===== src/rtl/vga_timing_sequencer.sv =====
// Programmable VGA raster sequencer: segment FSMs drive sync/DE/coords; shadow timing bank applied at frame wrap.
// Outputs are registered one clock after the sampled enable; no backpressure, the raster free-runs while i_en is high.
module vga_timing_sequencer #(
    parameter int CNT_WIDTH     = 10,
    parameter int H_VISIBLE     = 640,
    parameter int H_FRONT_PORCH = 16,
    parameter int H_SYNC        = 96,
    parameter int H_BACK_PORCH  = 48,
    parameter int V_VISIBLE     = 480,
    parameter int V_FRONT_PORCH = 10,
    parameter int V_SYNC        = 2,
    parameter int V_BACK_PORCH  = 33,
    parameter int SYNC_ACTIVE   = 0
) (
    input  logic                 i_clk,
    input  logic                 i_rst_n,
    input  logic                 i_en,
    input  logic                 i_cfg_wr,
    input  logic [2:0]           i_cfg_addr,
    input  logic [CNT_WIDTH-1:0] i_cfg_data,
    input  logic                 i_cfg_commit,
    output logic                 o_cfg_pending,
    output logic                 o_h_sync,
    output logic                 o_v_sync,
    output logic                 o_de,
    output logic [CNT_WIDTH-1:0] o_x,
    output logic [CNT_WIDTH-1:0] o_y,
    output logic                 o_line_start,
    output logic                 o_frame_start
);
    localparam int W = CNT_WIDTH;
    localparam logic [W-1:0] ONE = W'(1);
    localparam logic SYNC_ON = (SYNC_ACTIVE != 0);

    typedef enum logic [1:0] {HS_VIS, HS_FP, HS_SYNC, HS_BP} h_state_e;
    typedef enum logic [1:0] {VS_VIS, VS_FP, VS_SYNC, VS_BP} v_state_e;

    function automatic logic [W-1:0] dflt(input int idx);
        case (idx)
            0:       return W'(H_VISIBLE);
            1:       return W'(H_FRONT_PORCH);
            2:       return W'(H_SYNC);
            3:       return W'(H_BACK_PORCH);
            4:       return W'(V_VISIBLE);
            5:       return W'(V_FRONT_PORCH);
            6:       return W'(V_SYNC);
            default: return W'(V_BACK_PORCH);
        endcase
    endfunction

    // Index of the last clock/line of a segment; a zero-length field still lasts one.
    function automatic logic [W-1:0] last_of(input logic [W-1:0] f);
        return (f == '0) ? '0 : f - ONE;
    endfunction

    logic [W-1:0] shadow_q [8];
    logic [W-1:0] active_q [8];
    logic         run_q, run_d;
    logic         pending_q, pending_d;
    h_state_e     h_q, h_d;
    v_state_e     v_q, v_d;
    logic [W-1:0] hcnt_q, hcnt_d, vcnt_q, vcnt_d;
    logic [W-1:0] x_q, x_d, y_q, y_d;
    logic         de_q, hs_q, vs_q, ls_q, fs_q;
    logic         h_last, v_last, wrap, apply;

    always_comb begin
        h_last = (hcnt_q == last_of(active_q[{1'b0, h_q}]));
        v_last = (vcnt_q == last_of(active_q[{1'b1, v_q}]));
        wrap   = run_q && i_en && (h_q == HS_BP) && h_last && (v_q == VS_BP) && v_last;
        apply  = pending_q && (wrap || !run_q);

        run_d  = i_en;
        h_d    = h_q;
        v_d    = v_q;
        hcnt_d = hcnt_q + ONE;
        vcnt_d = vcnt_q;
        x_d    = x_q + ONE;
        y_d    = y_q;
        if (!i_en || !run_q) begin
            h_d    = HS_VIS;
            v_d    = VS_VIS;
            hcnt_d = '0;
            vcnt_d = '0;
            x_d    = '0;
            y_d    = '0;
        end else if (h_last) begin
            hcnt_d = '0;
            h_d    = h_state_e'(h_q + 2'd1);
            if (h_q == HS_BP) begin
                x_d    = '0;
                y_d    = y_q + ONE;
                vcnt_d = vcnt_q + ONE;
                if (v_last) begin
                    vcnt_d = '0;
                    v_d    = v_state_e'(v_q + 2'd1);
                    if (v_q == VS_BP) y_d = '0;
                end
            end
        end

        // A commit landing on the apply edge re-arms for the next frame.
        if (apply)             pending_d = i_cfg_commit;
        else if (i_cfg_commit) pending_d = 1'b1;
        else                   pending_d = pending_q;
    end

    always_ff @(posedge i_clk or negedge i_rst_n) begin
        if (!i_rst_n) begin
            for (int i = 0; i < 8; i++) begin
                shadow_q[i] <= dflt(i);
                active_q[i] <= dflt(i);
            end
            run_q     <= 1'b0;
            pending_q <= 1'b0;
            h_q       <= HS_VIS;
            v_q       <= VS_VIS;
            hcnt_q    <= '0;
            vcnt_q    <= '0;
            x_q       <= '0;
            y_q       <= '0;
            de_q      <= 1'b0;
            hs_q      <= ~SYNC_ON;
            vs_q      <= ~SYNC_ON;
            ls_q      <= 1'b0;
            fs_q      <= 1'b0;
        end else begin
            for (int i = 0; i < 8; i++) begin
                if (apply) active_q[i] <= shadow_q[i];
            end
            if (i_cfg_wr) shadow_q[i_cfg_addr] <= i_cfg_data;
            run_q     <= run_d;
            pending_q <= pending_d;
            h_q       <= h_d;
            v_q       <= v_d;
            hcnt_q    <= hcnt_d;
            vcnt_q    <= vcnt_d;
            x_q       <= x_d;
            y_q       <= y_d;
            de_q      <= run_d && (h_d == HS_VIS) && (v_d == VS_VIS);
            hs_q      <= (run_d && (h_d == HS_SYNC)) ? SYNC_ON : ~SYNC_ON;
            vs_q      <= (run_d && (v_d == VS_SYNC)) ? SYNC_ON : ~SYNC_ON;
            ls_q      <= run_d && (x_d == '0);
            fs_q      <= run_d && (x_d == '0) && (y_d == '0);
        end
    end

    assign o_cfg_pending = pending_q;
    assign o_h_sync      = hs_q;
    assign o_v_sync      = vs_q;
    assign o_de          = de_q;
    assign o_x           = x_q;
    assign o_y           = y_q;
    assign o_line_start  = ls_q;
    assign o_frame_start = fs_q;
endmodule


===== config.mk =====
export PLATFORM = ihp-sg13g2
export DESIGN_NAME = vga_timing_sequencer
export DESIGN_NICKNAME = d
export VERILOG_FILES = /design/src/rtl/vga_timing_sequencer.sv
export SDC_FILE = /design/constraint.sdc
export NUM_CORES = 1
export LEC_CHECK = 0
export BUFFER_PORTS_ARGS = -buffer_cell sg13g2_buf_1
export CAP_MARGIN = 10
export CORE_MARGIN = 20
export CORE_UTILIZATION = 31
export DETAILED_ROUTE_END_ITERATION = 10
export HOLD_SLACK_MARGIN = 0.05
export PLACE_DENSITY_LB_ADDON = 0.05
export SYNTH_ARGS = -nofsm -noshare
export SYNTH_HDL_FRONTEND = slang
export SYNTH_SLANG_ARGS = --single-unit

===== constraint.sdc =====
create_clock -name i_clk -period 4.8 [get_ports i_clk]
set_clock_uncertainty 0.1 [all_clocks]
set_input_delay 0 -clock i_clk [delete_from_list [all_inputs] [get_ports i_clk]]
set_output_delay 0 -clock i_clk [all_outputs]
set_load 0.02 [all_outputs]

==> flow_summary_export.csv, run 1 <==
group,metric,value,unit
logic_synthesis,yosys_warnings,1,
sta,setup_violations,0,
route,wl_metal3,16000,um
logic_synthesis,yosys.area.top_type,"dfrbpq_1",
clock_tree,root_buffer,"buf_8",
clock_tree,insertion_delay,300,ps
global_route,grt_pass1_vias,7263,
worst_setup_path,crit_arrival,3830,ps
logic_synthesis,synth_top_cells_by_count,"dfrbpq_1, mux2_1, nand2_1, nor2_1, inv_1",
logic_synthesis,synth.top_cells.by_area,"dfrbpq_1, mux2_1, mux4_1",
final_layout,fin_area,20700,um2
floorplan,die_height,286,um
final_layout,multi_input_area,7410,um2
floorplan,fp.coreArea,59500,um2
route,antenna_left,0,
placement,portBuffers,43,
worst_setup_path,cp_cell_sequence,"buf_1 -> buf_1 -> mux4_1 -> nor3_2 -> a21o_1 -> nand4_1 -> nor4_1 -> nand4_1 -> nor4_2 -> o21ai_1 -> buf_1 -> buf_1 -> buf_1 -> mux2_1",
global_route,grt_max_degree,9,
sta,slew_headroom,77.0,%
final_layout,fin_nets,1005,
worst_setup_path,cp_slowest_cell,"nand4_1",
global_route,grt_use_total,5.38,%
worst_setup_path,critPathMaxFanout,8,
final_layout,regArea,10300,um2
route,routed_wl,33300,um
route,vias_per_cell,6.65,
route,route.metal4.wl,287,um
logic_synthesis,synth-main-ff-cell,"dfrbpq_1",
global_route,grt_pass1_wl,51700,um
clock_tree,cts_tree,"done",
logic_synthesis,synth.most_common_cell,"dfrbpq_1",
route,via_count,6567,
worst_setup_path,critPathCaptureType,"flop",
flow_run,timing.max_cap.violations,0,
sta,fmaxAchievable,267,MHz
logic_synthesis,ys_ff_latch,211,
clock_tree,cts_buffers,32,
worst_setup_path,cp_common_cell,"buf_1",
clock_tree,htree_levels,2,
sta,worstMarginPinSlew,576,ps
power_and_ir_drop,leakage,2550,nW
power_and_ir_drop,max-vdd-ir-drop,1.82,mV
worst_setup_path,crit_family,"simple AND/OR/NAND/NOR gates",
logic_synthesis,syn-cell-area,18800,um2
power_and_ir_drop,p_switching,891,uW
power_and_ir_drop,clkPwrFrac,29.4,%
sta,finalSetupTns,0,ps
placement,placed_area,18900,um2
route,wl_per_cell,33.8,um
sta,rsz0062_at_grt,"false",
sta,post-route-period-util,78.1,%
sta,slew_violations,0,
run_status,status,"completed",
placement,gp_congestion,0.483,
logic_synthesis,syn_avg_cell_area,21.2,um2
logic_synthesis,yosysSeqAreaShare,55.0,%
worst_setup_path,path_class,"flop to flop",
final_layout,fillers,3678,
sta,drv_fanout,0,
sta,hold_viol,0,
power_and_ir_drop,internal-power,4.07,mW
route,drtIter0Drc,216,
route,drc,0,
floorplan,initial_utilization,31.6,%
floorplan,row_count,64,
sta,fin_crit,3750,ps
floorplan,die_area,81900,um2
hold_path,hold_path.class,"input port to flop",
global_route,antenna_found_initial,0,
worst_setup_path,critPathLaunchType,"flop",
power_and_ir_drop,seqPwrFrac,59.4,%
placement,hpwl,25800,um
logic_synthesis,synth_top_cell_area_share,55.0,%
power_and_ir_drop,pwr-share-comb,11.2,%
floorplan,ioPinCount,44,
logic_synthesis,syn-num-nets,905,
floorplan,taps,0,
worst_setup_path,critPathRequiredTime,4880,ps
power_and_ir_drop,p_per_area,240,nW/um2
clock_tree,clk_pin_slew,30,ps
route,firstDrtPassIters,4,
clock_tree,ctsResizeCount,0,
worst_setup_path,cp_num_buf_inv,5,
clock_tree,cts_max_path_buffers,3,
floorplan,die_x,286,um
logic_synthesis,postSynthCellCount,887,
final_layout,drive_above_1_share,4.66,%
logic_synthesis,synth_cell_types,35,
route,drt-metal2-wl,17000,um
final_layout,antenna_cells,0,
final_layout,area_growth,9.93,%
power_and_ir_drop,swShare,18.0,%
global_route,overflow,0,
worst_setup_path,max_stage_delay,380,ps
clock_tree,numClockSinks,211,
==> final cells by class <==
type	instances	share of cell area, %
sequential	211	50.0
timing repair buffer	137	5.74
clock buffer	34	6.94
multi-input combinational	551	35.9
inverter	54	1.42
==> timing repair <==
action / in CTS / in global routing
setup endpoints to repair: 0 / 0
hold endpoints to repair: 94 / 0
setup buffers: 0 / 0
hold buffers: 21 / 0
==> flip-flops by register name (all words and copies together) (netlist names), 2 cells and up <==
signal / count
vcnt_q: 10
shadow_q: 80
hcnt_q: 10
o_y: 10
h_q: 2
o_x: 10
active_q: 80
v_q: 2
==> power groups by stage <==
stage	registers [mW]	logic (mW)	clock network [mW]
floorplan	2.91	0.449	0
global placement	2.98	0.542	0
detailed placement	2.98	0.547	0
CTS	2.96	0.561	1.49
global route	2.99	0.618	1.55
finish	2.95	0.557	1.46
==> stage by stage <==
step | worst slack [ps] | hold WS, ps | instances | util (%) | power (mW)
4_1_cts | 978 | 59.2 | 987 | 34.8 | 5.01
5_1_grt | 675 | 63.2 | 987 | 34.8 | 5.15
3_3_place_gp | 1110 | 20.6 | 932 | 31.8 | 3.53
2_1_floorplan | 2400 | -67.8 | 887 | - | 3.36
6_report | 1050 | 96.1 | 987 | 34.8 | 4.96
3_5_place_dp | 1000 | 23.4 | 932 | 31.8 | 3.53
==> worst reg2reg max path: stages (launching register included) <==
cell	delay (ps)
dfrbpq_1	300
buf_1	210
buf_1	280
mux4_1	370
nor3_2	190
a21o_1	160
nand4_1	120
nor4_1	230
nand4_1	380
nor4_2	230
o21ai_1	330
buf_1	220
buf_1	160
buf_1	190
mux2_1	170
==> cells by family after synthesis <==
kind of cell           Yosys count  share of synthesized area [%]
multiplexers                   169                           19.0
buffers and inverters          125                           5.57
AND/OR/NAND/NOR                255                           12.6
XOR/XNOR                        45                           3.48
AO/OA/AOI/OAI                   82                           4.34
flip-flops                     211                           55.0
==> routing by layer <==
layer / vias up / track usage (%) / share of wire (%)
Metal5: - / 0 / 0
Metal4: 0 / 0 / 0.86
Metal3: 78 / 9.30 / 48
Metal2: 3007 / 12.5 / 51
Metal1: 3482 / - / -
==> cell usage in the layout (no fill, tap or decap), types with 6 or more instances in the layout <==
| cell | n |
|---|---|
| or4_1 | 7 |
| mux4_1 | 25 |
| o21ai_1 | 42 |
| xor2_1 | 14 |
| a21o_1 | 9 |
| inv_1 | 54 |
| nor3_1 | 17 |
| dfrbpq_1 | 211 |
| buf_1 | 115 |
| and3_1 | 6 |
| mux2_1 | 144 |
| buf_16 | 29 |
| nor4_1 | 8 |
| nor4_2 | 6 |
| nand3_1 | 17 |
| dlygate4sd3_1 | 21 |
| and4_1 | 9 |
| nand4_1 | 21 |
| a21oi_1 | 21 |
| and2_1 | 9 |
| nor2_1 | 63 |
| xnor2_1 | 31 |
| nand2_1 | 63 |
| nor2b_1 | 10 |
==> final timing paths <==
check / start / endpoint / slack (ps) / cells past startpoint
setup / recovery: v_q[0] / active_q[29] / 1050 / 14
hold / removal: i_en / run_q / 100 / 2
setup reg to reg: v_q[0] / active_q[29] / 1050 / 14
hold reg to reg: shadow_q[56] / shadow_q[56] / 180 / 2
max in group asynchronous: i_rst_n / o_y[2] / 3200 / 7
min in group asynchronous: i_rst_n / shadow_q[71] / 320 / 2
Power figures use the tool's default switching activity.
==> run 2: changes to the inputs <==
==> constraint.sdc (replaced) <==
create_clock -name i_clk -period 3.1 [get_ports i_clk]
set_clock_uncertainty 0.1 [all_clocks]
set_input_delay 0 -clock i_clk [delete_from_list [all_inputs] [get_ports i_clk]]
set_output_delay 0 -clock i_clk [all_outputs]
set_load 0.02 [all_outputs]
==> flow_summary_export.csv, run 2 (same netlist as run 1, synthesis figures left out) <==
group,metric,value,unit
run_status,status,"completed",
clock_tree,root_buffer,"buf_8",
sta,setup_violations,0,
global_route,grt_use_total,5.48,%
floorplan,ioPinCount,44,
worst_setup_path,crit_arrival,2990,ps
power_and_ir_drop,max-vdd-ir-drop,4.60,mV
placement,placed_area,19200,um2
clock_tree,clk_pin_slew,30,ps
hold_path,hold_end,"run_q",
route,vias_per_cell,6.55,
hold_path,hold_path.class,"input port to flop",
global_route,antenna_found_initial,0,
flow_run,timing.max_cap.violations,0,
route,via_count,6640,
worst_setup_path,path_class,"flop to flop",
route,drc,0,
route,routed_wl,33900,um
power_and_ir_drop,pwr-share-comb,11.6,%
floorplan,die_height,286,um
worst_setup_path,crit-reg2reg-capture,"active_q[39]",
global_route,overflow,0,
worst_setup_path,reg2reg_depth,15,
worst_setup_path,critPathRequiredTime,3190,ps
clock_tree,cts_tree,"done",
floorplan,die_x,286,um
floorplan,row_count,64,
power_and_ir_drop,p_switching,1.42,mW
power_and_ir_drop,internal-power,6.32,mW
route,firstDrtPassIters,4,
power_and_ir_drop,swShare,18.3,%
clock_tree,htree_levels,2,
hold_path,hold_start,"i_en",
power_and_ir_drop,seqPwrFrac,58.9,%
placement,hpwl,26000,um
route,drt-metal2-wl,17300,um
final_layout,multi_input_area,7420,um2
final_layout,fin_area,21000,um2
route,drtIter0Drc,228,
final_layout,area_growth,11.6,%
worst_setup_path,regToRegSetupSlack,200,ps
global_route,grt_pass1_vias,7319,
worst_setup_path,critPathCaptureType,"flop",
worst_setup_path,critPathMaxFanout,8,
final_layout,regArea,10300,um2
final_layout,mostFrequentLayoutCells,"dfrbpq_1, mux2_1, buf_1",
route,wl_metal3,16300,um
final_layout,antenna_cells,0,
sta,slew_headroom,75.6,%
hold_path,holdPathStages,2,
floorplan,die_area,81900,um2
worst_setup_path,r2r-start,"h_q[0]",
clock_tree,insertion_delay,310,ps
worst_setup_path,critPathLaunchType,"flop",
global_route,grt_pass1_wl,52400,um
sta,fmaxAchievable,344,MHz
clock_tree,cts_buffers,32,
route,wl_per_cell,33.4,um
placement,portBuffers,43,
final_layout,final_common_cell,"dfrbpq_1",
sta,hold_viol,0,
sta,fin_crit,2900,ps
final_layout,top_regs,"active_q: 80 flops, shadow_q: 80 flops",
clock_tree,cts_max_path_buffers,3,
global_route,grt_max_degree,9,
sta,post-route-period-util,93.7,%
sta,worstMarginPinSlew,612,ps
floorplan,initial_utilization,31.6,%
sta,slew_violations,0,
floorplan,fp.coreArea,59500,um2
sta,rsz0062_at_grt,"false",
final_layout,fillers,3676,
power_and_ir_drop,leakage,2540,nW
sta,finalSetupTns,0,ps
power_and_ir_drop,clkPwrFrac,29.4,%
final_layout,fin_nets,1031,
clock_tree,numClockSinks,211,
route,route.metal4.wl,226,um
final_layout,drive_above_1_share,7.01,%
placement,gp_congestion,0.480,
power_and_ir_drop,p_per_area,369,nW/um2
route,antenna_left,0,
floorplan,taps,0,
sta,drv_fanout,0,
[run 2: changes by cell type in the layout (fill, tap and decap cells not counted)]
cell	before	now
dfrbpq_2	0	2
dfrbpq_1	211	209
nor4_2	6	7
buf_8	5	8
nor4_1	8	7
buf_4	0	9
buf_2	1	11
buf_1	115	121
dlygate4sd3_1	21	19
[run 2: how the worst max path moves through the flow]
stage,cells after the start,startpoint,slack (ps),endpoint
floorplan,13,h_q[0],700,active_q[44]
global route,15,h_q[0],7,active_q[53]
global placement,12,v_q[0],120,active_q[44]
CTS,12,v_q[0],50,active_q[74]
finish,15,h_q[0],200,active_q[39]
detailed placement,13,v_q[0],80,active_q[28]
[run 2: area by class of cell]
cell class                 count  share of cell area, %
inverter                      54                   1.40
sequential                   211                   49.3
clock buffer                  34                   6.83
multi-input combinational    551                   35.4
timing repair buffer         163                   7.10
[run 2: what timing repair did]
action,in CTS,in global routing
setup endpoints to repair,0,81
endpoints found under the hold margin,92,0
resized for setup,0,5
setup buffers,0,6
hold buffers,19,0
[run 2: through the flow]
stage | utilization, % | worst slack, ps | hold slack [ps] | power, mW | instances
after floorplan | - | 703 | -67.8 | 5.21 | 887
after global placement | 32.2 | 122 | 30.4 | 5.47 | 954
after detailed placement | 32.2 | 83.1 | 29.1 | 5.48 | 954
after CTS | 35.2 | 47.9 | 62.3 | 7.78 | 1007
after global routing | 35.3 | 7.06 | 61.1 | 8.02 | 1013
final | 35.3 | 196 | 88.3 | 7.74 | 1013
[run 2: worst max-delay path, stage by stage (launching register included)]
cell	delay, ps
dfrbpq_1	200
buf_8	110
mux4_1	340
buf_1	160
nor2_2	100
and4_1	180
a21oi_1	80
or4_1	210
or4_1	240
or4_1	280
nor4_2	160
o21ai_1	130
buf_8	120
buf_4	100
buf_4	110
mux2_1	140
[run 2: layer usage]
metal / vias up / part of all wire [%] / track usage, %
Metal1: 3533 / - / -
Metal2: 3069 / 51 / 12.7
Metal3: 38 / 48 / 9.50
Metal4: 0 / 0.67 / 0
Metal5: - / 0 / 0
[run 2: power by group through the flow]
stage	sequential, mW	clock [mW]	combinational (mW)
global route	4.62	2.41	0.993
detailed placement	4.61	0	0.868
finish	4.56	2.28	0.900
global placement	4.61	0	0.860
floorplan	4.51	0	0.695
CTS	4.58	2.31	0.892
